File: src/rtl/if_fetch_unit_pkg.sv
// Shared types and constants for the instruction fetch unit.
// FETCH_PREFETCH_EN selects a 2-entry fetch buffer; otherwise the buffer holds 1 entry.
package if_fetch_unit_pkg;

  typedef enum logic [2:0] {
    ST_IDLE  = 3'd0,
    ST_ISSUE = 3'd1,
    ST_WAIT  = 3'd2,
    ST_HOLD  = 3'd3,
    ST_FLUSH = 3'd4
  } fetch_state_e;

  localparam logic [31:0] NOP_INST = 32'h0000_0013;

`ifdef FETCH_PREFETCH_EN
  localparam int BUF_DEPTH = 2;
`else
  localparam int BUF_DEPTH = 1;
`endif

  typedef struct packed {
    logic [31:0] inst;
    logic [31:0] pc;
  } fetch_entry_t;

  function automatic logic [31:0] word_align(input logic [31:0] addr);
    return {addr[31:2], 2'b00};
  endfunction

endpackage

File: src/rtl/if_fetch_unit_fetch_buffer.sv
// In-order fetch buffer (depth 1 or 2) holding {instruction, pc} pairs for decode.
// Depth follows FETCH_PREFETCH_EN through if_fetch_unit_pkg::BUF_DEPTH.
module fetch_buffer
  import if_fetch_unit_pkg::*;
#(
  parameter int DEPTH = BUF_DEPTH
) (
  input  logic         clk,
  input  logic         rst_n,
  input  logic         push,
  input  fetch_entry_t push_entry,
  input  logic         pop,
  input  logic         clear,
  output fetch_entry_t head,
  output logic         full,
  output logic         empty
);

  if (DEPTH == 1) begin : g_single
    logic         valid_q;
    fetch_entry_t slot_q;

    always_ff @(posedge clk or negedge rst_n) begin
      if (!rst_n) begin
        valid_q <= 1'b0;
        slot_q  <= '0;
      end else if (clear) begin
        valid_q <= 1'b0;
      end else if (push) begin
        valid_q <= 1'b1;
        slot_q  <= push_entry;
      end else if (pop) begin
        valid_q <= 1'b0;
      end
    end

    assign head  = slot_q;
    assign full  = valid_q;
    assign empty = !valid_q;
  end else begin : g_double
    logic [1:0]   count_q;
    fetch_entry_t slot0_q;
    fetch_entry_t slot1_q;

    // slot0 is always the oldest entry; a pop shifts slot1 down
    always_ff @(posedge clk or negedge rst_n) begin
      if (!rst_n) begin
        count_q <= 2'd0;
        slot0_q <= '0;
        slot1_q <= '0;
      end else if (clear) begin
        count_q <= 2'd0;
      end else begin
        case ({push, pop})
          2'b10: begin
            if (count_q == 2'd0) slot0_q <= push_entry;
            else                 slot1_q <= push_entry;
            count_q <= count_q + 2'd1;
          end
          2'b01: begin
            slot0_q <= slot1_q;
            count_q <= count_q - 2'd1;
          end
          2'b11: begin
            if (count_q == 2'd1) begin
              slot0_q <= push_entry;
            end else begin
              slot0_q <= slot1_q;
              slot1_q <= push_entry;
            end
          end
          default: ;
        endcase
      end
    end

    assign head  = slot0_q;
    assign full  = (count_q == 2'd2);
    assign empty = (count_q == 2'd0);
  end

endmodule

File: src/rtl/if_fetch_unit.sv
// Instruction fetch unit: one outstanding imem request, buffered handoff to decode.
// FETCH_PREFETCH_EN enables a 2-entry buffer so the next fetch overlaps decode stalls.
module if_fetch_unit
  import if_fetch_unit_pkg::*;
#(
  parameter logic [31:0] RESET_PC = 32'h0000_0000
) (
  input  logic        clk,
  input  logic        rst_n,
  output logic        imem_req,
  output logic [31:0] imem_addr,
  input  logic        imem_rvalid,
  input  logic [31:0] imem_rdata,
  input  logic        redirect_en,
  input  logic [31:0] redirect_pc,
  input  logic        id_ready,
  output logic        id_valid,
  output logic [31:0] id_inst,
  output logic [31:0] id_pc
);

  fetch_state_e state_q, state_d;
  logic [31:0]  pc_q, pc_d;
  logic         buf_push, buf_pop, buf_clear, buf_full, buf_empty;
  logic         load_fills;
  fetch_entry_t buf_head;
  fetch_entry_t load_entry;

  assign buf_clear  = redirect_en;
  assign buf_pop    = !buf_empty && id_ready && !redirect_en;
  assign buf_push   = (state_q == ST_WAIT) && imem_rvalid && !redirect_en && (!buf_full || buf_pop);
  assign load_entry = '{inst: imem_rdata, pc: pc_q};

  // Whether the word loaded this cycle leaves the buffer full, forcing HOLD
`ifdef FETCH_PREFETCH_EN
  assign load_fills = !buf_empty && !buf_pop;
`else
  assign load_fills = 1'b1;
`endif

  fetch_buffer #(.DEPTH(BUF_DEPTH)) u_buffer (
    .clk       (clk),
    .rst_n     (rst_n),
    .push      (buf_push),
    .push_entry(load_entry),
    .pop       (buf_pop),
    .clear     (buf_clear),
    .head      (buf_head),
    .full      (buf_full),
    .empty     (buf_empty)
  );

  assign imem_req  = (state_q == ST_ISSUE);
  assign imem_addr = imem_req ? pc_q : 32'h0;
  assign id_valid  = !buf_empty;
  assign id_inst   = buf_empty ? NOP_INST : buf_head.inst;
  assign id_pc     = buf_empty ? 32'h0 : buf_head.pc;

  always_ff @(posedge clk or negedge rst_n) begin
    if (!rst_n) begin
      state_q <= ST_IDLE;
      pc_q    <= RESET_PC;
    end else begin
      state_q <= state_d;
      pc_q    <= pc_d;
    end
  end

  // Redirect outranks everything; a request already on the bus must drain through FLUSH
  always_comb begin
    state_d = state_q;
    pc_d    = pc_q;
    if (redirect_en)   pc_d = word_align(redirect_pc);
    else if (buf_push) pc_d = pc_q + 32'd4;

    case (state_q)
      ST_IDLE:  state_d = ST_ISSUE;
      ST_ISSUE: state_d = redirect_en ? ST_FLUSH : ST_WAIT;
      ST_WAIT: begin
        if (redirect_en)      state_d = imem_rvalid ? ST_ISSUE : ST_FLUSH;
        else if (imem_rvalid) state_d = load_fills ? ST_HOLD : ST_ISSUE;
      end
      ST_HOLD: begin
        if (redirect_en || buf_pop) state_d = ST_ISSUE;
      end
      ST_FLUSH: begin
        if (imem_rvalid) state_d = ST_ISSUE;
      end
      default: state_d = ST_IDLE;
    endcase
  end

endmodule

File: config.mk
export PLATFORM = ihp-sg13g2
export DESIGN_NAME = if_fetch_unit
export DESIGN_NICKNAME = d
export VERILOG_FILES = /design/src/rtl/if_fetch_unit_pkg.sv /design/src/rtl/if_fetch_unit_fetch_buffer.sv /design/src/rtl/if_fetch_unit.sv
export SDC_FILE = /design/constraint.sdc
export NUM_CORES = 1
export LEC_CHECK = 0
export BUFFER_PORTS_ARGS = -buffer_cell sg13g2_buf_2
export CAP_MARGIN = 25
export CORE_AREA = 25 25 176 179
export DETAILED_ROUTE_END_ITERATION = 7
export DIE_AREA = 0 0 201 204
export PLACE_DENSITY_LB_ADDON = 0.25
export REMOVE_ABC_BUFFERS = 1
export SLEW_MARGIN = 5
export SYNTH_ARGS = -nofsm -noshare
export SYNTH_HDL_FRONTEND = slang
export SYNTH_SLANG_ARGS = --single-unit
File: constraint.sdc
create_clock -name clk -period 1.4 [get_ports clk]
set_clock_uncertainty 0.1 [all_clocks]
set_input_delay 0.14 -clock clk [delete_from_list [all_inputs] [get_ports clk]]
set_output_delay 0.14 -clock clk [all_outputs]
set_load 0.03 [all_outputs]
File: ihp-sg13g2_excerpts/config.mk
# Excerpt of ihp-sg13g2/config.mk
# A value set with ?= is a default, which the design's own settings replace.
export DONT_USE_CELLS += \
sg13g2_lgcp_1 \
sg13g2_sighold \
sg13g2_slgcp_1 \
sg13g2_dfrbp_2
export CORE_MARGIN ?= 17.5
export PLACE_DENSITY ?= 0.65
export MIN_ROUTING_LAYER    ?= Metal2
export MAX_ROUTING_LAYER    ?= Metal5
File: ihp-sg13g2_excerpts/tech.lef
# Excerpt of ihp-sg13g2/lef/sg13g2_tech.lef
LAYER Metal2
  TYPE ROUTING ;
  DIRECTION VERTICAL ;
  PITCH 0.48 ;
  WIDTH 0.20 ;
END Metal2
LAYER Metal3
  TYPE ROUTING ;
  DIRECTION HORIZONTAL ;
  PITCH 0.42 ;
  WIDTH 0.20 ;
END Metal3
LAYER Metal4
  TYPE ROUTING ;
  DIRECTION VERTICAL ;
  PITCH 0.48 ;
  WIDTH 0.20 ;
END Metal4
LAYER Metal5
  TYPE ROUTING ;
  DIRECTION HORIZONTAL ;
  PITCH 0.42 ;
  WIDTH 0.20 ;
END Metal5
# Excerpt of ihp-sg13g2/lef/sg13g2_stdcell.lef
SITE CoreSite
  CLASS CORE ;
  SIZE 0.48 BY 3.78 ;
END CoreSite
File: ihp-sg13g2_excerpts/setRC.tcl
# Excerpt of ihp-sg13g2/setRC.tcl
# Resistance in kohm and capacitance in pF, per um of wire. Final timing uses extracted values instead.
set_layer_rc -layer Metal2 -resistance 2.53519E-03 -capacitance 1.69121E-04
set_layer_rc -layer Metal3 -resistance 1.54329E-03 -capacitance 1.82832E-04
set_layer_rc -layer Metal4 -resistance 6.31424E-04 -capacitance 1.66454E-04
set_layer_rc -layer Metal5 -resistance 6.84051E-04 -capacitance 8.57431E-05
set_wire_rc -signal -resistance 2.07259E-03 -capacitance 1.73072E-04
set_wire_rc -clock -resistance 2.48603E-03 -capacitance 1.44812E-04
File: ihp-sg13g2_excerpts/cells.lib
/* Excerpt of the cell library that the flow read, with its values unchanged. It holds, for a
   selection of cell families, the type with the most instances after synthesis of run 1. Some cells
   of the worst setup path after synthesis of run 1 are included. Some of that path's arcs have
   their delay table, in full. Everything else is left out. */
/* ihp-sg13g2/lib/sg13g2_stdcell_typ_1p20V_25C.lib */
library (sg13g2_stdcell_typ_1p20V_25C) {
  delay_model : table_lookup;
  capacitive_load_unit (1,pf);
  leakage_power_unit : "1pW";
  time_unit : "1ns";
  voltage_unit : "1V";
  nom_temperature : 25;
  nom_voltage : 1.2;
  operating_conditions (sg13g2_stdcell_typ_1p20V_25C) {
    process : 1;
    temperature : 25;
    voltage : 1.2;
  }
  lu_table_template (TIMING_DELAY_7x7ds1) {
    variable_1 : input_net_transition;
    variable_2 : total_output_net_capacitance;
  }
  cell (sg13g2_and2_1) {
    area : 9.072;
    cell_leakage_power : 137.61;
    pin (X) {
      direction : "output";
      function : "(A*B)";
    }
    pin (A) {
      direction : "input";
      capacitance : 0.00254256;
      rise_capacitance : 0.00254437;
      fall_capacitance : 0.00254074;
    }
    pin (B) {
      direction : "input";
      capacitance : 0.00253612;
      rise_capacitance : 0.0025895;
      fall_capacitance : 0.00248274;
    }
  }
  cell (sg13g2_dfrbpq_1) {
    area : 48.9888;
    cell_leakage_power : 510.516;
    pin (Q) {
      direction : "output";
      function : "IQ";
      timing () {
        related_pin : "CLK";
        timing_sense : non_unate;
        timing_type : rising_edge;
        cell_rise (TIMING_DELAY_7x7ds1) {
          index_1 ("0.0186, 0.0966, 0.174, 0.3294, 0.6408, 1.263, 2.5074");
          index_2 ("0.001, 0.0234, 0.039, 0.0648, 0.108, 0.18, 0.3");
          values ( \
            "0.156312, 0.221556, 0.264872, 0.336742, 0.456284, 0.655461, 0.98727", \
            "0.193883, 0.259702, 0.303134, 0.374646, 0.494267, 0.693571, 1.02603", \
            "0.219552, 0.28525, 0.328671, 0.400172, 0.519756, 0.718981, 1.05283", \
            "0.258003, 0.323679, 0.367198, 0.438686, 0.558207, 0.75734, 1.0894", \
            "0.313349, 0.378983, 0.422406, 0.494019, 0.613563, 0.812697, 1.14462", \
            "0.389671, 0.455303, 0.498808, 0.570266, 0.689911, 0.889149, 1.22102", \
            "0.492522, 0.55849, 0.601935, 0.673454, 0.793027, 0.992345, 1.32417" \
          );
        }
      }
    }
    pin (CLK) {
      direction : "input";
      capacitance : 0.00276968;
      rise_capacitance : 0.00296935;
      fall_capacitance : 0.00253673;
    }
    pin (D) {
      direction : "input";
      capacitance : 0.00141962;
      rise_capacitance : 0.00140953;
      fall_capacitance : 0.00142972;
    }
    pin (RESET_B) {
      direction : "input";
      capacitance : 0.00508666;
      rise_capacitance : 0.00509659;
      fall_capacitance : 0.00507838;
    }
    ff (IQ,IQN) {
      clear : "RESET_B'";
      clocked_on : "CLK";
      next_state : "D";
    }
  }
  cell (sg13g2_mux2_1) {
    area : 18.144;
    cell_leakage_power : 246.339;
    pin (X) {
      direction : "output";
      function : "(!S*A0)+(S*A1)";
    }
    pin (A0) {
      direction : "input";
      capacitance : 0.00278055;
      rise_capacitance : 0.00282301;
      fall_capacitance : 0.00273808;
    }
    pin (A1) {
      direction : "input";
      capacitance : 0.00288461;
      rise_capacitance : 0.0029269;
      fall_capacitance : 0.00284232;
    }
    pin (S) {
      direction : "input";
      capacitance : 0.00505031;
      rise_capacitance : 0.00509659;
      fall_capacitance : 0.00500403;
    }
  }
  cell (sg13g2_nand2_1) {
    area : 7.2576;
    cell_leakage_power : 81.2456;
    pin (Y) {
      direction : "output";
      function : "!(A*B)";
    }
    pin (A) {
      direction : "input";
      capacitance : 0.00288593;
      rise_capacitance : 0.00292764;
      fall_capacitance : 0.00284422;
    }
    pin (B) {
      direction : "input";
      capacitance : 0.00297812;
      rise_capacitance : 0.00309603;
      fall_capacitance : 0.0028602;
    }
  }
  cell (sg13g2_nand4_1) {
    area : 10.8864;
    pin (Y) {
      direction : "output";
      function : "!(A*B*C*D)";
      timing () {
        related_pin : "C";
        timing_sense : negative_unate;
        timing_type : combinational;
        cell_fall (TIMING_DELAY_7x7ds1) {
          index_1 ("0.0186, 0.0966, 0.174, 0.3294, 0.6408, 1.263, 2.5074");
          index_2 ("0.001, 0.0234, 0.039, 0.0648, 0.108, 0.18, 0.3");
          values ( \
            "0.0791897, 0.257114, 0.379621, 0.581898, 0.920276, 1.48483, 2.42468", \
            "0.10484, 0.287102, 0.410026, 0.612881, 0.951772, 1.51633, 2.45636", \
            "0.122763, 0.31317, 0.436788, 0.639716, 0.978718, 1.5433, 2.48382", \
            "0.149237, 0.359991, 0.487556, 0.692292, 1.03187, 1.59691, 2.53813", \
            "0.184844, 0.43981, 0.57861, 0.793643, 1.13878, 1.70466, 2.64554", \
            "0.231357, 0.56474, 0.728882, 0.968928, 1.3381, 1.91894, 2.86522", \
            "0.305536, 0.750595, 0.96008, 1.24848, 1.67121, 2.30329, 3.28792" \
          );
        }
      }
    }
    pin (A) {
      direction : "input";
      capacitance : 0.00287103;
      rise_capacitance : 0.00290247;
      fall_capacitance : 0.00283958;
    }
    pin (B) {
      direction : "input";
      capacitance : 0.00301034;
      rise_capacitance : 0.00310698;
      fall_capacitance : 0.00291369;
    }
    pin (C) {
      direction : "input";
      capacitance : 0.00302907;
      rise_capacitance : 0.00313842;
      fall_capacitance : 0.00291972;
    }
    pin (D) {
      direction : "input";
      capacitance : 0.00299934;
      rise_capacitance : 0.00312127;
      fall_capacitance : 0.00287742;
    }
  }
  cell (sg13g2_nor3_2) {
    area : 16.3296;
    pin (Y) {
      direction : "output";
      function : "!(A+B+C)";
      timing () {
        related_pin : "C";
        timing_sense : negative_unate;
        timing_type : combinational;
        cell_rise (TIMING_DELAY_7x7ds1) {
          index_1 ("0.0186, 0.0966, 0.174, 0.3294, 0.6408, 1.263, 2.5074");
          index_2 ("0.001, 0.0468, 0.078, 0.1296, 0.216, 0.36, 0.6");
          values ( \
            "0.0462979, 0.253526, 0.390759, 0.617562, 0.997037, 1.62928, 2.68308", \
            "0.0695274, 0.282839, 0.420789, 0.648393, 1.02916, 1.66096, 2.71514", \
            "0.0837911, 0.313448, 0.451341, 0.678827, 1.05892, 1.69223, 2.74592", \
            "0.103388, 0.372808, 0.514885, 0.74282, 1.1224, 1.75539, 2.80949", \
            "0.131708, 0.469908, 0.631673, 0.872589, 1.25616, 1.88833, 2.94145", \
            "0.171893, 0.606864, 0.806901, 1.08925, 1.50625, 2.1514, 3.20189", \
            "0.229713, 0.794729, 1.05377, 1.40776, 1.91268, 2.63493, 3.73142" \
          );
        }
      }
    }
    pin (A) {
      direction : "input";
      capacitance : 0.00575969;
      rise_capacitance : 0.00569391;
      fall_capacitance : 0.00582547;
    }
    pin (B) {
      direction : "input";
      capacitance : 0.0057518;
      rise_capacitance : 0.00575015;
      fall_capacitance : 0.00575344;
    }
    pin (C) {
      direction : "input";
      capacitance : 0.00557185;
      rise_capacitance : 0.00574315;
      fall_capacitance : 0.00540054;
    }
  }
}
* Word level (Yosys, flattened, before mapping)
Cells that the tools add are included.
** Word-level totals
- Memories kept :: 0
- ROM bits :: 0
- Input bits :: 69
- Logic and storage cells :: 43
- Register bits :: 100
- Output and inout port bits :: 98
- Memory bits (writable) :: 0
- Bits in latches :: 0
** Cells by class
- Order comparisons :: 0
- Equality and inequality tests :: 7
- Multipliers :: 0
- Shift-type cells :: 0
- Reductions and logical operators :: 14
- Add/sub/neg operators :: 1
- Mux-type cells :: 15
- Divide/modulo/power cells :: 0
- Bitwise logic cells :: 1
** Operator list (number)
- $mux 32 :: 5
- $add 32x3->32 const B :: 1
- $mux 3 :: 6
- $pmux 3 s5 :: 1
- $eq 3x2->1 const B :: 2
- $logic_and 1x1->1 :: 5
- $ne 2x2->1 const B :: 2
- $eq 3x1->1 const B :: 1
- $eq 3x3->1 const B :: 1
- $logic_not 3->1 :: 1
- $mux 1 :: 3
- $ne 3x3->1 const B :: 1
- $reduce_and 3->1 :: 1
- $reduce_bool 3->1 :: 1
- $logic_not 1->1 :: 2
- $logic_or 1x1->1 :: 2
- $reduce_and 2->1 :: 1
- $reduce_bool 2->1 :: 1
- $not 1->1 :: 1

* Logic depth before layout (Yosys ltp)
Gate-level depths: netlist of run 1.
- Depth after elaboration :: 6
- Depth in mapped cells :: 8
- Mapped depth without buffers :: 5

* Modules after synthesis
Synthesis of run 1 repeated with hierarchy kept, for this count alone.
** Second synthesis, totals
- Cells, all modules :: 505
- Area, all modules :: 9369.0 um2
** By module, submodules not included
- if_fetch_unit :: area an instance 4686.1 um2, sequential area each 1616.6 um2, cells an instance 364, instances 1
- fetch_buffer :: area an instance 4683.0 um2, sequential area each 3184.3 um2, cells an instance 141, instances 1

* Worst setup path after synthesis of run 1
OpenSTA, ideal clock, no wires.
- Kind :: flip-flop to flip-flop
- Start point :: register pc_q[2]
- End point :: register pc_q[30]
- Arrival :: 1.231 ns
- Period minus slack after synthesis :: 1.453 ns
- Cell stages (with the launch flop) :: 8
- Path slack :: -0.053 ns
- Data required time :: 1.178 ns
- Buffers on the path :: 2
- Library setup time :: 0.122 ns
- Cell sequence :: dfrbpq_1 -> buf_8 -> nand4_1 -> buf_4 -> nor4_2 -> nand4_1 -> nor3_2 -> mux2_1
** On the way
- Word-level cells in the longest chain between the ends :: 3
** Ends and longest elaborated chain
- start: declaration :: line if_fetch_unit.sv:23 : logic [31:0] pc_q, pc_d;
- start signal: assignment :: line if_fetch_unit.sv:65 : pc_q <= pc_d;
- $add 32x3->32 :: line if_fetch_unit.sv:74 : else if (buf_push) pc_d = pc_q + 32'd4;
- $mux 32 :: line if_fetch_unit.sv:74
- $mux 32 :: line if_fetch_unit.sv:73 : if (redirect_en) pc_d = word_align(redirect_pc);
No other way between the ends. The select of a mux whose other input is x is not followed.
A chain may end at the register's enable or synchronous reset.

* Final worst setup path of run 1
- Start point :: register state_q[0]
- End point :: output imem_addr[14]
** On the way
- Word-level cells in the longest chain between the ends :: 2
** Ends and longest elaborated chain
- start: declaration :: line if_fetch_unit.sv:22 : fetch_state_e state_q, state_d;
- start signal: assignment :: line if_fetch_unit.sv:64 : state_q <= state_d;
- $eq 3x1->1 :: line if_fetch_unit.sv:53 : assign imem_req = (state_q == ST_ISSUE);
- $mux 32 :: line if_fetch_unit.sv:54 : assign imem_addr = imem_req ? pc_q : 32'h0;
- end: declaration :: line if_fetch_unit.sv:11 : output logic [31:0] imem_addr,
No other way between the ends.

* Use of the excerpt's cells after synthesis of run 1
** Instances and area
- dfrbpq_1 :: number 96, area of all instances 4702.9 um2
- and2_1 :: number 93, area of all instances 843.7 um2
- mux2_1 :: number 64, area of all instances 1161.2 um2
- nand2_1 :: number 40, area of all instances 290.3 um2
- nand4_1 :: number 16, area of all instances 174.2 um2
- nor3_2 :: number 1, area of all instances 16.3 um2
- types not in the excerpt (26) :: number 177, area of all instances 1747.2 um2
- total :: number 487, area of all instances 8935.9 um2

* Cell delays on the worst setup path before layout of run 1
OpenSTA, ideal clock, no wires.
** Start of the path
- Kind :: flip-flop to flip-flop
- Clock arrival at the launching flip-flop :: 0.0000 ns
** Arc by arc
- dfrbpq_1 :: timing arc CLK to Q, transitions rise to rise, slew at the input 0.0000 ns, load 0.0087 pF, cell delay 0.1698 ns
- buf_8 :: timing arc A to X, transitions rise to rise, slew at the input 0.0467 ns, load 0.0222 pF, cell delay 0.0779 ns
- nand4_1 :: timing arc C to Y, transitions rise to fall, slew at the input 0.0259 ns, load 0.0036 pF, cell delay 0.1018 ns
- buf_4 :: timing arc A to X, transitions fall to fall, slew at the input 0.0840 ns, load 0.0202 pF, cell delay 0.1073 ns
- nor4_2 :: timing arc A to Y, transitions fall to rise, slew at the input 0.0324 ns, load 0.0219 pF, cell delay 0.2411 ns
- nand4_1 :: timing arc C to Y, transitions rise to fall, slew at the input 0.2454 ns, load 0.0141 pF, cell delay 0.2518 ns
- nor3_2 :: timing arc C to Y, transitions fall to rise, slew at the input 0.2027 ns, load 0.0051 pF, cell delay 0.1086 ns
- mux2_1 :: timing arc S to X, transitions rise to fall, slew at the input 0.0957 ns, load 0.0014 pF, cell delay 0.1729 ns
** End of the path
- Arrival :: 1.2312 ns
- Data required time :: 1.1782 ns
- Path slack :: -0.0530 ns

==> impl_metrics.prom, run 1 <==
# TYPE chip_impl_metric gauge
chip_impl_metric{name="period_share",unit="%"} 101
chip_impl_metric{name="die-width",unit="µm"} 201
chip_impl_metric{name="synth.avg_cell_area",unit="µm²"} 18.3
chip_impl_metric{name="worstMarginPinSlew",unit="ps"} 230
chip_impl_info{name="yosys.cell_count.top_type",value="sg13g2_dfrbpq_1"} 1
chip_impl_metric{name="grt_start_max_net_pins",unit=""} 17
chip_impl_info{name="worstReg2RegEnd",value="pc_q[27]"} 1
chip_impl_metric{name="detail_route.wirelength.metal2",unit="µm"} 12500
chip_impl_metric{name="drc",unit=""} 0
chip_impl_metric{name="clk_transition_reported_paths",unit="ps"} 30
chip_impl_info{name="combinational_family_with_the_most_area_after_synthesis",value="simple AND/OR/NAND/NOR gates"} 1
chip_impl_metric{name="cts-htree-levels",unit=""} 4
chip_impl_metric{name="grt_pass1_wl",unit="µm"} 34100
chip_impl_metric{name="timing.reg2reg.setup_slack",unit="ps"} 10
chip_impl_metric{name="synth-compound-area-share",unit="%"} 3.98
chip_impl_info{name="crit_type",value="flip-flop to output pin"} 1
chip_impl_metric{name="place_worst_setup_slack",unit="ps"} -44.5
chip_impl_metric{name="drive_above_1_share",unit="%"} 30.9
chip_impl_metric{name="total_leakage_power",unit="nW"} 707
chip_impl_metric{name="required_worst_endpoint",unit="ps"} 1160
chip_impl_info{name="tritoncts_clock_tree",value="built"} 1
chip_impl_metric{name="placeableCoreArea",unit="mm²"} 0.0227
chip_impl_info{name="r2r-start",value="pc_q[3]"} 1
chip_impl_metric{name="timing.hold.ws",unit="ps"} 44.6
chip_impl_info{name="violated_checks",value="max-fanout violations, negative setup slack"} 1
chip_impl_metric{name="cts_max_path_buffers",unit=""} 2
chip_impl_metric{name="num_vias",unit=""} 4453
chip_impl_metric{name="floorplan.die.height",unit="µm"} 204
chip_impl_metric{name="slew-limit-headroom",unit="%"} 90.8
chip_impl_metric{name="setup_viol",unit=""} 17
chip_impl_metric{name="vdd.ir_drop.worst",unit="V"} 0.0165
chip_impl_metric{name="maxClockFrequency",unit="GHz"} 0.705
chip_impl_metric{name="drt_iter0_drc",unit=""} 205
chip_impl_metric{name="grt_overflow",unit=""} 0
chip_impl_metric{name="vias_per_inst",unit=""} 5.57
chip_impl_metric{name="yosysUniqueCellTypes",unit=""} 32
chip_impl_metric{name="routed_wire_length_per_instance",unit="µm"} 29.3
chip_impl_metric{name="antenna-diode-count",unit=""} 0
chip_impl_metric{name="drt_pre_antenna_iters",unit=""} 4
chip_impl_info{name="crit_end",value="imem_addr[14]"} 1
chip_impl_metric{name="insertion_delay",unit="ps"} 300
chip_impl_metric{name="wl_metal3",unit="µm"} 10600
chip_impl_metric{name="n_tap_cell",unit=""} 0
chip_impl_metric{name="synth_seq_area_share",unit="%"} 52.6
chip_impl_metric{name="synth.ff_latch_count",unit=""} 96
chip_impl_metric{name="wirelength",unit="µm"} 23400
chip_impl_metric{name="io_buffers",unit=""} 160
chip_impl_metric{name="route.metal4.wl",unit="µm"} 289
chip_impl_metric{name="gr-usage-all-layers",unit="%"} 7.37
chip_impl_metric{name="biggest_fanout_along_the_worst_timing_path",unit=""} 8
chip_impl_metric{name="timing.final.ws_setup",unit="ps"} -17.7
chip_impl_metric{name="final_nets",unit=""} 870
chip_impl_info{name="status",value="finished with violations"} 1
chip_impl_metric{name="final-hold-violation-count",unit=""} 0
chip_impl_metric{name="fanout_violations",unit=""} 1
chip_impl_metric{name="mapped_cell_area",unit="mm²"} 0.00894
chip_impl_metric{name="clock_sinks",unit=""} 96
chip_impl_metric{name="gpl.final_weighted_congestion",unit=""} 0.559
chip_impl_info{name="unrepaired_setup_endpoints_after_global_routing",value="true"} 1
chip_impl_info{name="hold_removal_path_class",value="input port to flip-flop"} 1
chip_impl_info{name="synth.cells.most_frequent",value="96 x sg13g2_dfrbpq_1, 93 x sg13g2_and2_1, 64 x sg13g2_mux2_1"} 1
chip_impl_metric{name="tritoncts.num_buffers",unit=""} 17
chip_impl_info{name="cts-root-buf",value="sg13g2_buf_8"} 1
chip_impl_metric{name="drv_slew",unit=""} 0
chip_impl_metric{name="initial_cell_density_of_the_core",unit="%"} 39.3
chip_impl_metric{name="dieArea",unit="mm²"} 0.0410
chip_impl_metric{name="final_critical_period",unit="ps"} 1420
chip_impl_info{name="worst_setup_path_startpoint",value="state_q[0]"} 1
chip_impl_metric{name="synth.top_cell.area_share",unit="%"} 52.6
chip_impl_metric{name="p_per_area",unit="mW/mm²"} 808
chip_impl_info{name="critical_path.startpoint_type",value="flip-flop"} 1
chip_impl_metric{name="worst_ep_arrival_time",unit="ps"} 1180
chip_impl_metric{name="number_of_antenna_violating_nets_in_the_routed_design",unit=""} 0
chip_impl_info{name="post_synth_main_area_contributors",value="sg13g2_dfrbpq_1 53%, sg13g2_mux2_1 13%, sg13g2_and2_1 9.4%"} 1
chip_impl_metric{name="simple_gate_share_of_the_synthesized_area",unit="%"} 22.4
chip_impl_metric{name="reg2regPathDepth",unit=""} 7
chip_impl_metric{name="final-instance-count-excl-fill",unit=""} 799
chip_impl_metric{name="maxCapViolCount",unit=""} 0
chip_impl_info{name="ys.flop_type",value="sg13g2_dfrbpq_1"} 1
chip_impl_metric{name="first_global_vias",unit=""} 4719
chip_impl_metric{name="areaGrowthSynthToFinish",unit="%"} 52.7
chip_impl_metric{name="synthesis.yosys.warnings",unit=""} 1
chip_impl_info{name="largest_area_contributor_in_the_netlist",value="sg13g2_dfrbpq_1"} 1
chip_impl_metric{name="yosys-mux-area-fraction",unit="%"} 13.0
chip_impl_metric{name="dp.final_hpwl",unit="µm"} 17500
chip_impl_metric{name="pin_count",unit=""} 167
chip_impl_metric{name="netlist_instances",unit=""} 487
chip_impl_metric{name="synth-xor-area-share",unit="%"} 3.41
chip_impl_metric{name="placed_cells_incl_taps",unit=""} 698
chip_impl_info{name="cp-end-kind",value="output pin"} 1
chip_impl_metric{name="grt_antenna_before_repair",unit=""} 0
chip_impl_metric{name="core.rowCount",unit=""} 40
## flip-flops by register name (all words and copies together) (netlist names)
name,flops
u_buffer.full,1
pc_q,30
u_buffer.head,62
state_q,3
## layout by cell type, fill, tap and decap left out, drive strengths merged, types with 3 or more instances in the layout
| cell type | instances |
|---|---|
| or2 | 3 |
| nor4 | 8 |
| and4 | 3 |
| buf | 291 |
| o21ai | 34 |
| nand4 | 16 |
| nand2b | 7 |
| nand3 | 14 |
| nor2b | 7 |
| dfrbpq | 96 |
| inv | 8 |
| xor2 | 10 |
| nor2 | 6 |
| tielo | 4 |
| and2 | 93 |
| xnor2 | 11 |
| and3 | 3 |
| nand2 | 40 |
| or4 | 3 |
| dlygate4sd3 | 62 |
| nor3 | 10 |
| mux2 | 64 |
## where the power goes
group          switching [mW]  total [mW]  internal [mW]
Sequential              0.323        5.32           5.00
Clock                   0.809        2.52           1.71
Combinational            1.32        3.19           1.87
Total                    2.45        11.0           8.57
## per-stage QoR
step / cell area [µm²] / TNS, ps / total power [mW] / utilization, %
floorplan: 8600 / -171490 / 6.62 / -
global placement: 10800 / -193 / 7.39 / 47.7
detailed placement: 10800 / -147 / 7.46 / 47.7
CTS: 13000 / -9.37 / 10.6 / 57.4
global route: 13600 / -2360 / 11.4 / 60.1
finish: 13600 / -125 / 11.0 / 60.1
## critical path, cell delays in order, from the launching register on
cell             delay, ps
sg13g2_dfrbpq_2        190
sg13g2_buf_8            80
sg13g2_inv_8            20
sg13g2_nor3_2          160
sg13g2_buf_8           140
sg13g2_buf_16           80
sg13g2_and2_1          110
sg13g2_buf_8           100
## worst min-delay path by stage
| stage | start | to | slack (ps) | cells after the start |
|---|---|---|---|---|
| 2_1_floorplan | redirect_en | u_buffer.full | 90 | 1 |
| 3_3_place_gp | u_buffer.head[31] | u_buffer.head[31] | 200 | 2 |
| 3_5_place_dp | u_buffer.head[31] | u_buffer.head[31] | 200 | 2 |
| 4_1_cts | redirect_pc[31] | pc_q[31] | 30 | 5 |
| 5_1_grt | redirect_pc[31] | pc_q[31] | 60 | 5 |
| 6_report | redirect_pc[31] | pc_q[31] | 40 | 5 |
## layer usage
metal,vias to the layer above,part of all wire (%),track usage [%]
Metal1,2344,-,-
Metal4,2,1.2,0.0746
Metal2,2047,53,18.0
Metal3,60,45,12.0
Metal5,-,0.0085,0
## cell type report
type | instances | area [µm²]
Clock buffer | 17 | 749
Tie cell | 4 | 29.0
Timing Repair Buffer | 336 | 4180
Inverter | 8 | 56.2
Sequential cell | 96 | 4710
Multi-Input combinational cell | 338 | 3920
Fill cell | 1121 | 9070
## logic make-up (layout without fill, tap and decap cells)
logic type	count (synthesis)	after routing
other cells	1	4
mux	64	64
compound gates	38	38
flops	96	96
xor+xnor	21	21
buf+inv	52	361
simple gates	215	215
## what timing repair did
action	in CTS	in global routing
hold buffers	62	0
setup buffers	3	20
pin swaps	3	23
gates resized for setup	63	61
setup endpoints to repair	75	103
endpoints found under the hold margin	64	0
gates cloned	0	0
(Power assumes the default switching activity.)
==> run 2: changes to the inputs <==
--- a/config.mk
+++ b/config.mk
@@ -12,6 +12,7 @@
 export DIE_AREA = 0 0 201 204
 export PLACE_DENSITY_LB_ADDON = 0.25
 export REMOVE_ABC_BUFFERS = 1
+export SETUP_SLACK_MARGIN = 0.4
 export SLEW_MARGIN = 5
 export SYNTH_ARGS = -nofsm -noshare
 export SYNTH_HDL_FRONTEND = slang
==> impl_metrics.prom, run 2 (synthesis results as in run 1) <==
# TYPE chip_impl_metric gauge
chip_impl_metric{name="worst_ep_arrival_time",unit="ps"} 1180
chip_impl_metric{name="largest_register_ff_count",unit=""} 62
chip_impl_metric{name="clk_transition_reported_paths",unit="ps"} 30
chip_impl_metric{name="placeableCoreArea",unit="mm²"} 0.0227
chip_impl_metric{name="vias_per_inst",unit=""} 5.82
chip_impl_info{name="cts-root-buf",value="sg13g2_buf_8"} 1
chip_impl_metric{name="timing.final.ws_setup",unit="ps"} -23.2
chip_impl_metric{name="grt_pass1_wl",unit="µm"} 38500
chip_impl_metric{name="final-hold-violation-count",unit=""} 0
chip_impl_info{name="cp-end-kind",value="output pin"} 1
chip_impl_metric{name="drive_above_1_share",unit="%"} 37.1
chip_impl_metric{name="vdd.ir_drop.worst",unit="V"} 0.0111
chip_impl_metric{name="dp.final_hpwl",unit="µm"} 17500
chip_impl_metric{name="fin_setup_tns",unit="ps"} -68.7
chip_impl_metric{name="placed_cells_incl_taps",unit=""} 698
chip_impl_info{name="critical_path.startpoint_type",value="flip-flop"} 1
chip_impl_metric{name="die-width",unit="µm"} 201
chip_impl_metric{name="gr-usage-all-layers",unit="%"} 8.40
chip_impl_metric{name="maxCapViolCount",unit=""} 0
chip_impl_metric{name="num_vias",unit=""} 4951
chip_impl_metric{name="routed_wire_length_per_instance",unit="µm"} 33.1
chip_impl_metric{name="grt_overflow",unit=""} 0
chip_impl_metric{name="tritoncts.num_buffers",unit=""} 17
chip_impl_metric{name="worstMarginPinSlew",unit="ps"} 261
chip_impl_info{name="most-common-layout-cells",value="121 x sg13g2_buf_8, 92 x sg13g2_dfrbpq_1, 88 x sg13g2_buf_2"} 1
chip_impl_metric{name="grt_antenna_before_repair",unit=""} 0
chip_impl_info{name="mostFrequentLayoutCell",value="sg13g2_buf_8"} 1
chip_impl_metric{name="final_nets",unit=""} 921
chip_impl_metric{name="setup_viol",unit=""} 11
chip_impl_metric{name="areaGrowthSynthToFinish",unit="%"} 84.2
chip_impl_metric{name="wirelength",unit="µm"} 28100
chip_impl_info{name="tritoncts_clock_tree",value="built"} 1
chip_impl_metric{name="drt_pre_antenna_iters",unit=""} 5
chip_impl_metric{name="gpl.final_weighted_congestion",unit=""} 0.559
chip_impl_metric{name="detail_route.wirelength.metal2",unit="µm"} 14900
chip_impl_metric{name="route.metal4.wl",unit="µm"} 1260
chip_impl_metric{name="antenna-diode-count",unit=""} 0
chip_impl_metric{name="drv_slew",unit=""} 0
chip_impl_metric{name="core.rowCount",unit=""} 40
chip_impl_metric{name="post-route-cell-area",unit="mm²"} 0.0165
chip_impl_metric{name="floorplan.die.height",unit="µm"} 204
chip_impl_metric{name="slew-limit-headroom",unit="%"} 89.6
chip_impl_metric{name="cts_max_path_buffers",unit=""} 2
chip_impl_metric{name="period_share",unit="%"} 102
chip_impl_metric{name="biggest_fanout_along_the_worst_timing_path",unit=""} 7
chip_impl_metric{name="drt_iter0_drc",unit=""} 318
chip_impl_metric{name="grt_start_max_net_pins",unit=""} 17
chip_impl_metric{name="wl_metal3",unit="µm"} 11900
chip_impl_metric{name="timing.reg2reg.setup_slack",unit="ps"} 10
chip_impl_info{name="unrepaired_setup_endpoints_after_global_routing",value="true"} 1
chip_impl_metric{name="clock_sinks",unit=""} 96
chip_impl_metric{name="first_global_vias",unit=""} 5049
chip_impl_metric{name="drc",unit=""} 0
chip_impl_metric{name="total_leakage_power",unit="nW"} 645
chip_impl_metric{name="dieArea",unit="mm²"} 0.0410
chip_impl_metric{name="timing.hold.ws",unit="ps"} 36.1
chip_impl_metric{name="insertion_delay",unit="ps"} 300
chip_impl_info{name="hold_removal_path_class",value="input port to flip-flop"} 1
chip_impl_metric{name="p_per_area",unit="mW/mm²"} 728
chip_impl_metric{name="pin_count",unit=""} 167
chip_impl_info{name="status",value="finished with violations"} 1
chip_impl_metric{name="number_of_antenna_violating_nets_in_the_routed_design",unit=""} 0
chip_impl_metric{name="n_tap_cell",unit=""} 0
chip_impl_info{name="crit_type",value="flip-flop to output pin"} 1
chip_impl_metric{name="fanout_violations",unit=""} 1
chip_impl_info{name="maxUsedRoutingLayer",value="Metal5"} 1
chip_impl_metric{name="maxClockFrequency",unit="GHz"} 0.703
chip_impl_metric{name="initial_cell_density_of_the_core",unit="%"} 39.3
chip_impl_metric{name="io_buffers",unit=""} 160
chip_impl_metric{name="placement.cell_area",unit="mm²"} 0.0108
chip_impl_info{name="violated_checks",value="max-fanout violations, negative setup slack"} 1
chip_impl_metric{name="cts-htree-levels",unit=""} 4
chip_impl_metric{name="final-instance-count-excl-fill",unit=""} 850
chip_impl_metric{name="final_critical_period",unit="ps"} 1420
chip_impl_metric{name="required_worst_endpoint",unit="ps"} 1160
==> run 2: changes by cell type in the layout (fill, tap and decap cells not counted), sizes merged <==
cell	change
buf	+51
==> run 2: metal layers <==
metal | vias to the layer above | track usage (%)
Metal2 | 2295 | 20.9
Metal1 | 2453 | -
Metal3 | 199 | 13.3
Metal4 | 4 | 0.192
Metal5 | - | 0
==> run 2: repair_timing <==
action,in CTS,in global routing
hold buffers,62,0
hold endpoints to repair,64,0
resized for setup,311,78
endpoints found under the setup margin,187,187
pin swaps,33,31
setup buffers,49,24
==> run 2: power by group <==
| part | internal [mW] | switching, mW |
|---|---|---|
| Sequential | 5.00 | 0.374 |
| Combinational | 2.55 | 1.52 |
| Clock | 1.71 | 0.830 |
| Total | 9.26 | 2.72 |
==> run 2: final timing paths <==
| kind | depth (start not counted) | from | end |
|---|---|---|---|
| max | 6 | state_q[1] | imem_addr[31] |
| min | 5 | redirect_pc[31] | pc_q[31] |
| max reg2reg | 10 | state_q[1] | u_buffer.head[7] |
| min reg2reg | 1 | u_buffer.head[12] | u_buffer.head[12] |
| max in group asynchronous | 3 | rst_n | u_buffer.head[40] |
| min in group asynchronous | 2 | rst_n | u_buffer.head[2] |
==> run 2: stage by stage <==
| step | total power [mW] | setup slack, ps | util, % |
|---|---|---|---|
| after CTS | 11.5 | 13.5 | 68.5 |
| after detailed placement | 7.46 | -44.5 | 47.7 |
| after global placement | 7.39 | -44.8 | 47.7 |
| after global routing | 12.4 | -109 | 72.5 |
| final | 12.0 | -23.2 | 72.5 |
| after floorplan | 6.62 | -2660 | - |
==> run 2: layout make-up <==
cell class	instances	area [µm²]
Clock buffer	17	749
Sequential cell	96	4710
Tie cell	4	29.0
Inverter	8	56.2
Multi-Input combinational cell	338	4000
Fill cell	828	6250
Timing Repair Buffer	387	6910
==> run 2: worst max-delay path: stages (launching register included) <==
cell and delay [ps]:
sg13g2_dfrbpq_2 200, sg13g2_buf_8 90, sg13g2_nor3_2 170, sg13g2_buf_8 140, sg13g2_buf_16 80, sg13g2_and2_1 110
sg13g2_buf_8 100
==> run 3: changes to the inputs <==
--- a/config.mk
+++ b/config.mk
@@ -7,13 +7,14 @@
 export LEC_CHECK = 0
 export BUFFER_PORTS_ARGS = -buffer_cell sg13g2_buf_2
 export CAP_MARGIN = 25
-export CORE_AREA = 25 25 176 179
+export CORE_AREA = 25 25 180 183
 export DETAILED_ROUTE_END_ITERATION = 7
-export DIE_AREA = 0 0 201 204
+export DIE_AREA = 0 0 205 208
 export PLACE_DENSITY_LB_ADDON = 0.25
 export REMOVE_ABC_BUFFERS = 1
 export SETUP_SLACK_MARGIN = 0.4
 export SLEW_MARGIN = 5
 export SYNTH_ARGS = -nofsm -noshare
 export SYNTH_HDL_FRONTEND = slang
+export SYNTH_HIERARCHICAL = 1
 export SYNTH_SLANG_ARGS = --single-unit
==> impl_metrics.prom, run 3 <==
# TYPE chip_impl_metric gauge
chip_impl_metric{name="timing.hold.ws",unit="ps"} 9.39
chip_impl_info{name="mostFrequentLayoutCell",value="sg13g2_buf_8"} 1
chip_impl_metric{name="final-hold-violation-count",unit=""} 0
chip_impl_info{name="r2r-start",value="u_buffer/full"} 1
chip_impl_metric{name="grt_pass1_wl",unit="µm"} 38900
chip_impl_metric{name="synth.top_cell.area_share",unit="%"} 51.2
chip_impl_metric{name="grt_antenna_before_repair",unit=""} 0
chip_impl_metric{name="maxClockFrequency",unit="GHz"} 0.709
chip_impl_metric{name="gr-usage-all-layers",unit="%"} 8.09
chip_impl_metric{name="routed_wire_length_per_instance",unit="µm"} 32.3
chip_impl_metric{name="slew-limit-headroom",unit="%"} 90.2
chip_impl_metric{name="required_worst_endpoint",unit="ps"} 1470
chip_impl_info{name="crit_type",value="flip-flop to flip-flop"} 1
chip_impl_metric{name="synth.avg_cell_area",unit="µm²"} 18.6
chip_impl_metric{name="antenna-diode-count",unit=""} 0
chip_impl_metric{name="areaGrowthSynthToFinish",unit="%"} 79.1
chip_impl_metric{name="cts-htree-levels",unit=""} 4
chip_impl_metric{name="dieArea",unit="mm²"} 0.0426
chip_impl_metric{name="mapped_cell_area",unit="mm²"} 0.00937
chip_impl_metric{name="drc",unit=""} 0
chip_impl_metric{name="maxCapViolCount",unit=""} 0
chip_impl_metric{name="gpl.final_weighted_congestion",unit=""} 0.593
chip_impl_metric{name="largest_register_ff_count",unit=""} 64
chip_impl_metric{name="layout.filler_cells",unit=""} 963
chip_impl_metric{name="wirelength",unit="µm"} 28500
chip_impl_metric{name="setup_viol",unit=""} 2
chip_impl_metric{name="drt_iter0_drc",unit=""} 300
chip_impl_metric{name="period_share",unit="%"} 101
chip_impl_metric{name="total_power",unit="mW"} 12.0
chip_impl_metric{name="synthesis.yosys.warnings",unit=""} 4
chip_impl_metric{name="first_global_vias",unit=""} 5185
chip_impl_info{name="post_synth_main_area_contributors",value="sg13g2_dfrbpq_1 51%, sg13g2_mux2_1 13%, sg13g2_nor2b_1 6.8%"} 1
chip_impl_metric{name="timing.reg2reg.setup_slack",unit="ps"} -10
chip_impl_metric{name="clk_transition_reported_paths",unit="ps"} 30
chip_impl_metric{name="worstMarginPinSlew",unit="ps"} 245
chip_impl_metric{name="tritoncts.num_buffers",unit=""} 17
chip_impl_metric{name="reg2regPathDepth",unit=""} 9
chip_impl_metric{name="worst_ep_arrival_time",unit="ps"} 1480
chip_impl_info{name="ys.flop_type",value="sg13g2_dfrbpq_1"} 1
chip_impl_info{name="status",value="finished with violations"} 1
chip_impl_metric{name="netlist_instances",unit=""} 505
chip_impl_metric{name="n_tap_cell",unit=""} 0
chip_impl_metric{name="final_nets",unit=""} 938
chip_impl_metric{name="dp.final_hpwl",unit="µm"} 18600
chip_impl_info{name="worstReg2RegEnd",value="u_buffer/head[50]"} 1
chip_impl_metric{name="clock_sinks",unit=""} 98
chip_impl_info{name="yosys.cell_count.top_type",value="sg13g2_dfrbpq_1"} 1
chip_impl_info{name="tritoncts_clock_tree",value="built"} 1
chip_impl_metric{name="pin_count",unit=""} 167
chip_impl_metric{name="floorplan.die.height",unit="µm"} 208
chip_impl_metric{name="drv_slew",unit=""} 0
chip_impl_metric{name="synth_seq_area_share",unit="%"} 51.2
chip_impl_info{name="most-common-layout-cells",value="120 x sg13g2_buf_8, 94 x sg13g2_buf_2, 90 x sg13g2_dfrbpq_1"} 1
chip_impl_metric{name="io_buffers",unit=""} 162
chip_impl_metric{name="fanout_violations",unit=""} 1
chip_impl_metric{name="number_of_antenna_violating_nets_in_the_routed_design",unit=""} 0
chip_impl_metric{name="core.rowCount",unit=""} 41
chip_impl_metric{name="yosysUniqueCellTypes",unit=""} 33
chip_impl_metric{name="drt_pre_antenna_iters",unit=""} 4
chip_impl_metric{name="post-route-cell-area",unit="mm²"} 0.0168
chip_impl_info{name="cp-end-kind",value="flip-flop"} 1
chip_impl_metric{name="vias_per_inst",unit=""} 5.74
chip_impl_metric{name="vdd.ir_drop.worst",unit="V"} 0.0134
chip_impl_metric{name="drive_above_1_share",unit="%"} 41.0
chip_impl_info{name="largest_area_contributor_in_the_netlist",value="sg13g2_dfrbpq_1"} 1
chip_impl_metric{name="num_vias",unit=""} 5061
chip_impl_info{name="hold_removal_path_class",value="input port to async pin"} 1
chip_impl_metric{name="cts_max_path_buffers",unit=""} 2
chip_impl_metric{name="p_per_area",unit="mW/mm²"} 716
chip_impl_metric{name="grt_start_max_net_pins",unit=""} 17
chip_impl_metric{name="biggest_fanout_along_the_worst_timing_path",unit=""} 8
chip_impl_info{name="unrepaired_setup_endpoints_after_global_routing",value="true"} 1
chip_impl_metric{name="final_critical_period",unit="ps"} 1410
chip_impl_info{name="critical_path.startpoint_type",value="flip-flop"} 1
chip_impl_metric{name="timing.final.ws_setup",unit="ps"} -11.2
chip_impl_metric{name="die-width",unit="µm"} 205
chip_impl_info{name="violated_checks",value="max-fanout violations, negative setup slack"} 1
chip_impl_metric{name="placement.cell_area",unit="mm²"} 0.0113
chip_impl_metric{name="insertion_delay",unit="ps"} 290
chip_impl_metric{name="placeableCoreArea",unit="mm²"} 0.0240
chip_impl_metric{name="synth.ff_latch_count",unit=""} 98
chip_impl_metric{name="total_leakage_power",unit="nW"} 684
chip_impl_info{name="cts-root-buf",value="sg13g2_buf_8"} 1
chip_impl_metric{name="initial_cell_density_of_the_core",unit="%"} 39.1
chip_impl_metric{name="grt_overflow",unit=""} 0
chip_impl_info{name="synth.cells.most_frequent",value="98 x sg13g2_dfrbpq_1, 70 x sg13g2_nor2b_1, 68 x sg13g2_mux2_1"} 1
[run 3: changes by cell type after synthesis, sizes merged, moves of 7 or more]
cell and change:
a21oi +9, xnor2 -9, buf -12, xor2 -8, and2 -59, nor2b +64, a22oi +13, nand3 +11
o21ai -7, inv +8
[run 3: what timing repair did]
| item | CTS | global route |
|---|---|---|
| hold buffers | 59 | 0 |
| endpoints found under the hold margin | 59 | 0 |
| endpoints found under the setup margin | 191 | 193 |
| pin swaps | 38 | 17 |
| resized for setup | 281 | 151 |
| setup buffers | 41 | 13 |
[run 3: worst max path at each step]
stage / to / cells past startpoint / slack (ps) / startpoint
after global routing: u_buffer/head[50] / 8 / -80 / state_q[2]
after detailed placement: id_pc[1] / 7 / -110 / u_buffer/full
after CTS: imem_addr[10] / 7 / 7 / state_q[0]
after floorplan: u_buffer/head[0] / 7 / -1820 / u_buffer/full
final: u_buffer/head[50] / 9 / -10 / u_buffer/full
after global placement: id_pc[1] / 7 / -80 / u_buffer/full
[run 3: logic make-up after synthesis]
kind of cell    after synthesis  synth area share [%]
compound gates               56                  5.88
simple gates                230                  22.7
other cells                   1                0.0775
mux                          68                  13.2
flops                        98                  51.2
xor+xnor                      4                 0.620
buf+inv                      48                  6.27
[run 3: layer usage]
layer	routed length [µm]	vias up	global-route usage [%]
Metal1	-	2545	-
Metal2	15200	2377	20.4
Metal3	12400	139	12.7
Metal4	885	0	0.200
Metal5	0	-	0
[run 3: where the power goes]
group	switching [mW]	internal, mW
clock network	0.898	1.74
logic	1.36	2.62
registers	0.358	5.03
total	2.62	9.40
[run 3: cell type report]
class | instances | area (µm²) | area share, %
Clock buffer | 17 | 749 | 4.47
Clock inverter | 14 | 76.2 | 0.454
Inverter | 16 | 118 | 0.703
Multi-Input combinational cell | 358 | 4260 | 25.4
Sequential cell | 98 | 4820 | 28.7
Tie cell | 4 | 29.0 | 0.173
Timing Repair Buffer | 374 | 6730 | 40.1
[run 3: critical path: stages, from the launching register on]
cell,delay [ps]
sg13g2_dfrbpq_2,200
sg13g2_inv_4,50
sg13g2_nor2_2,70
sg13g2_a21o_1,140
sg13g2_nand2_2,80
sg13g2_inv_2,40
sg13g2_nor2b_2,180
sg13g2_buf_8,160
sg13g2_buf_16,90
sg13g2_mux2_1,170
[run 3: through the flow]
stage          worst slack (ps)  utilization [%]  std cells  TNS [ps]
5_1_grt                   -82.5             70.1        881     -4410
3_5_place_dp               -110             47.1        737     -1930
3_3_place_gp              -77.1             47.1        737      -532
6_report                  -11.2             70.1        881     -12.7
4_1_cts                    7.11             64.9        868         0
2_1_floorplan             -1820                -        476   -144030
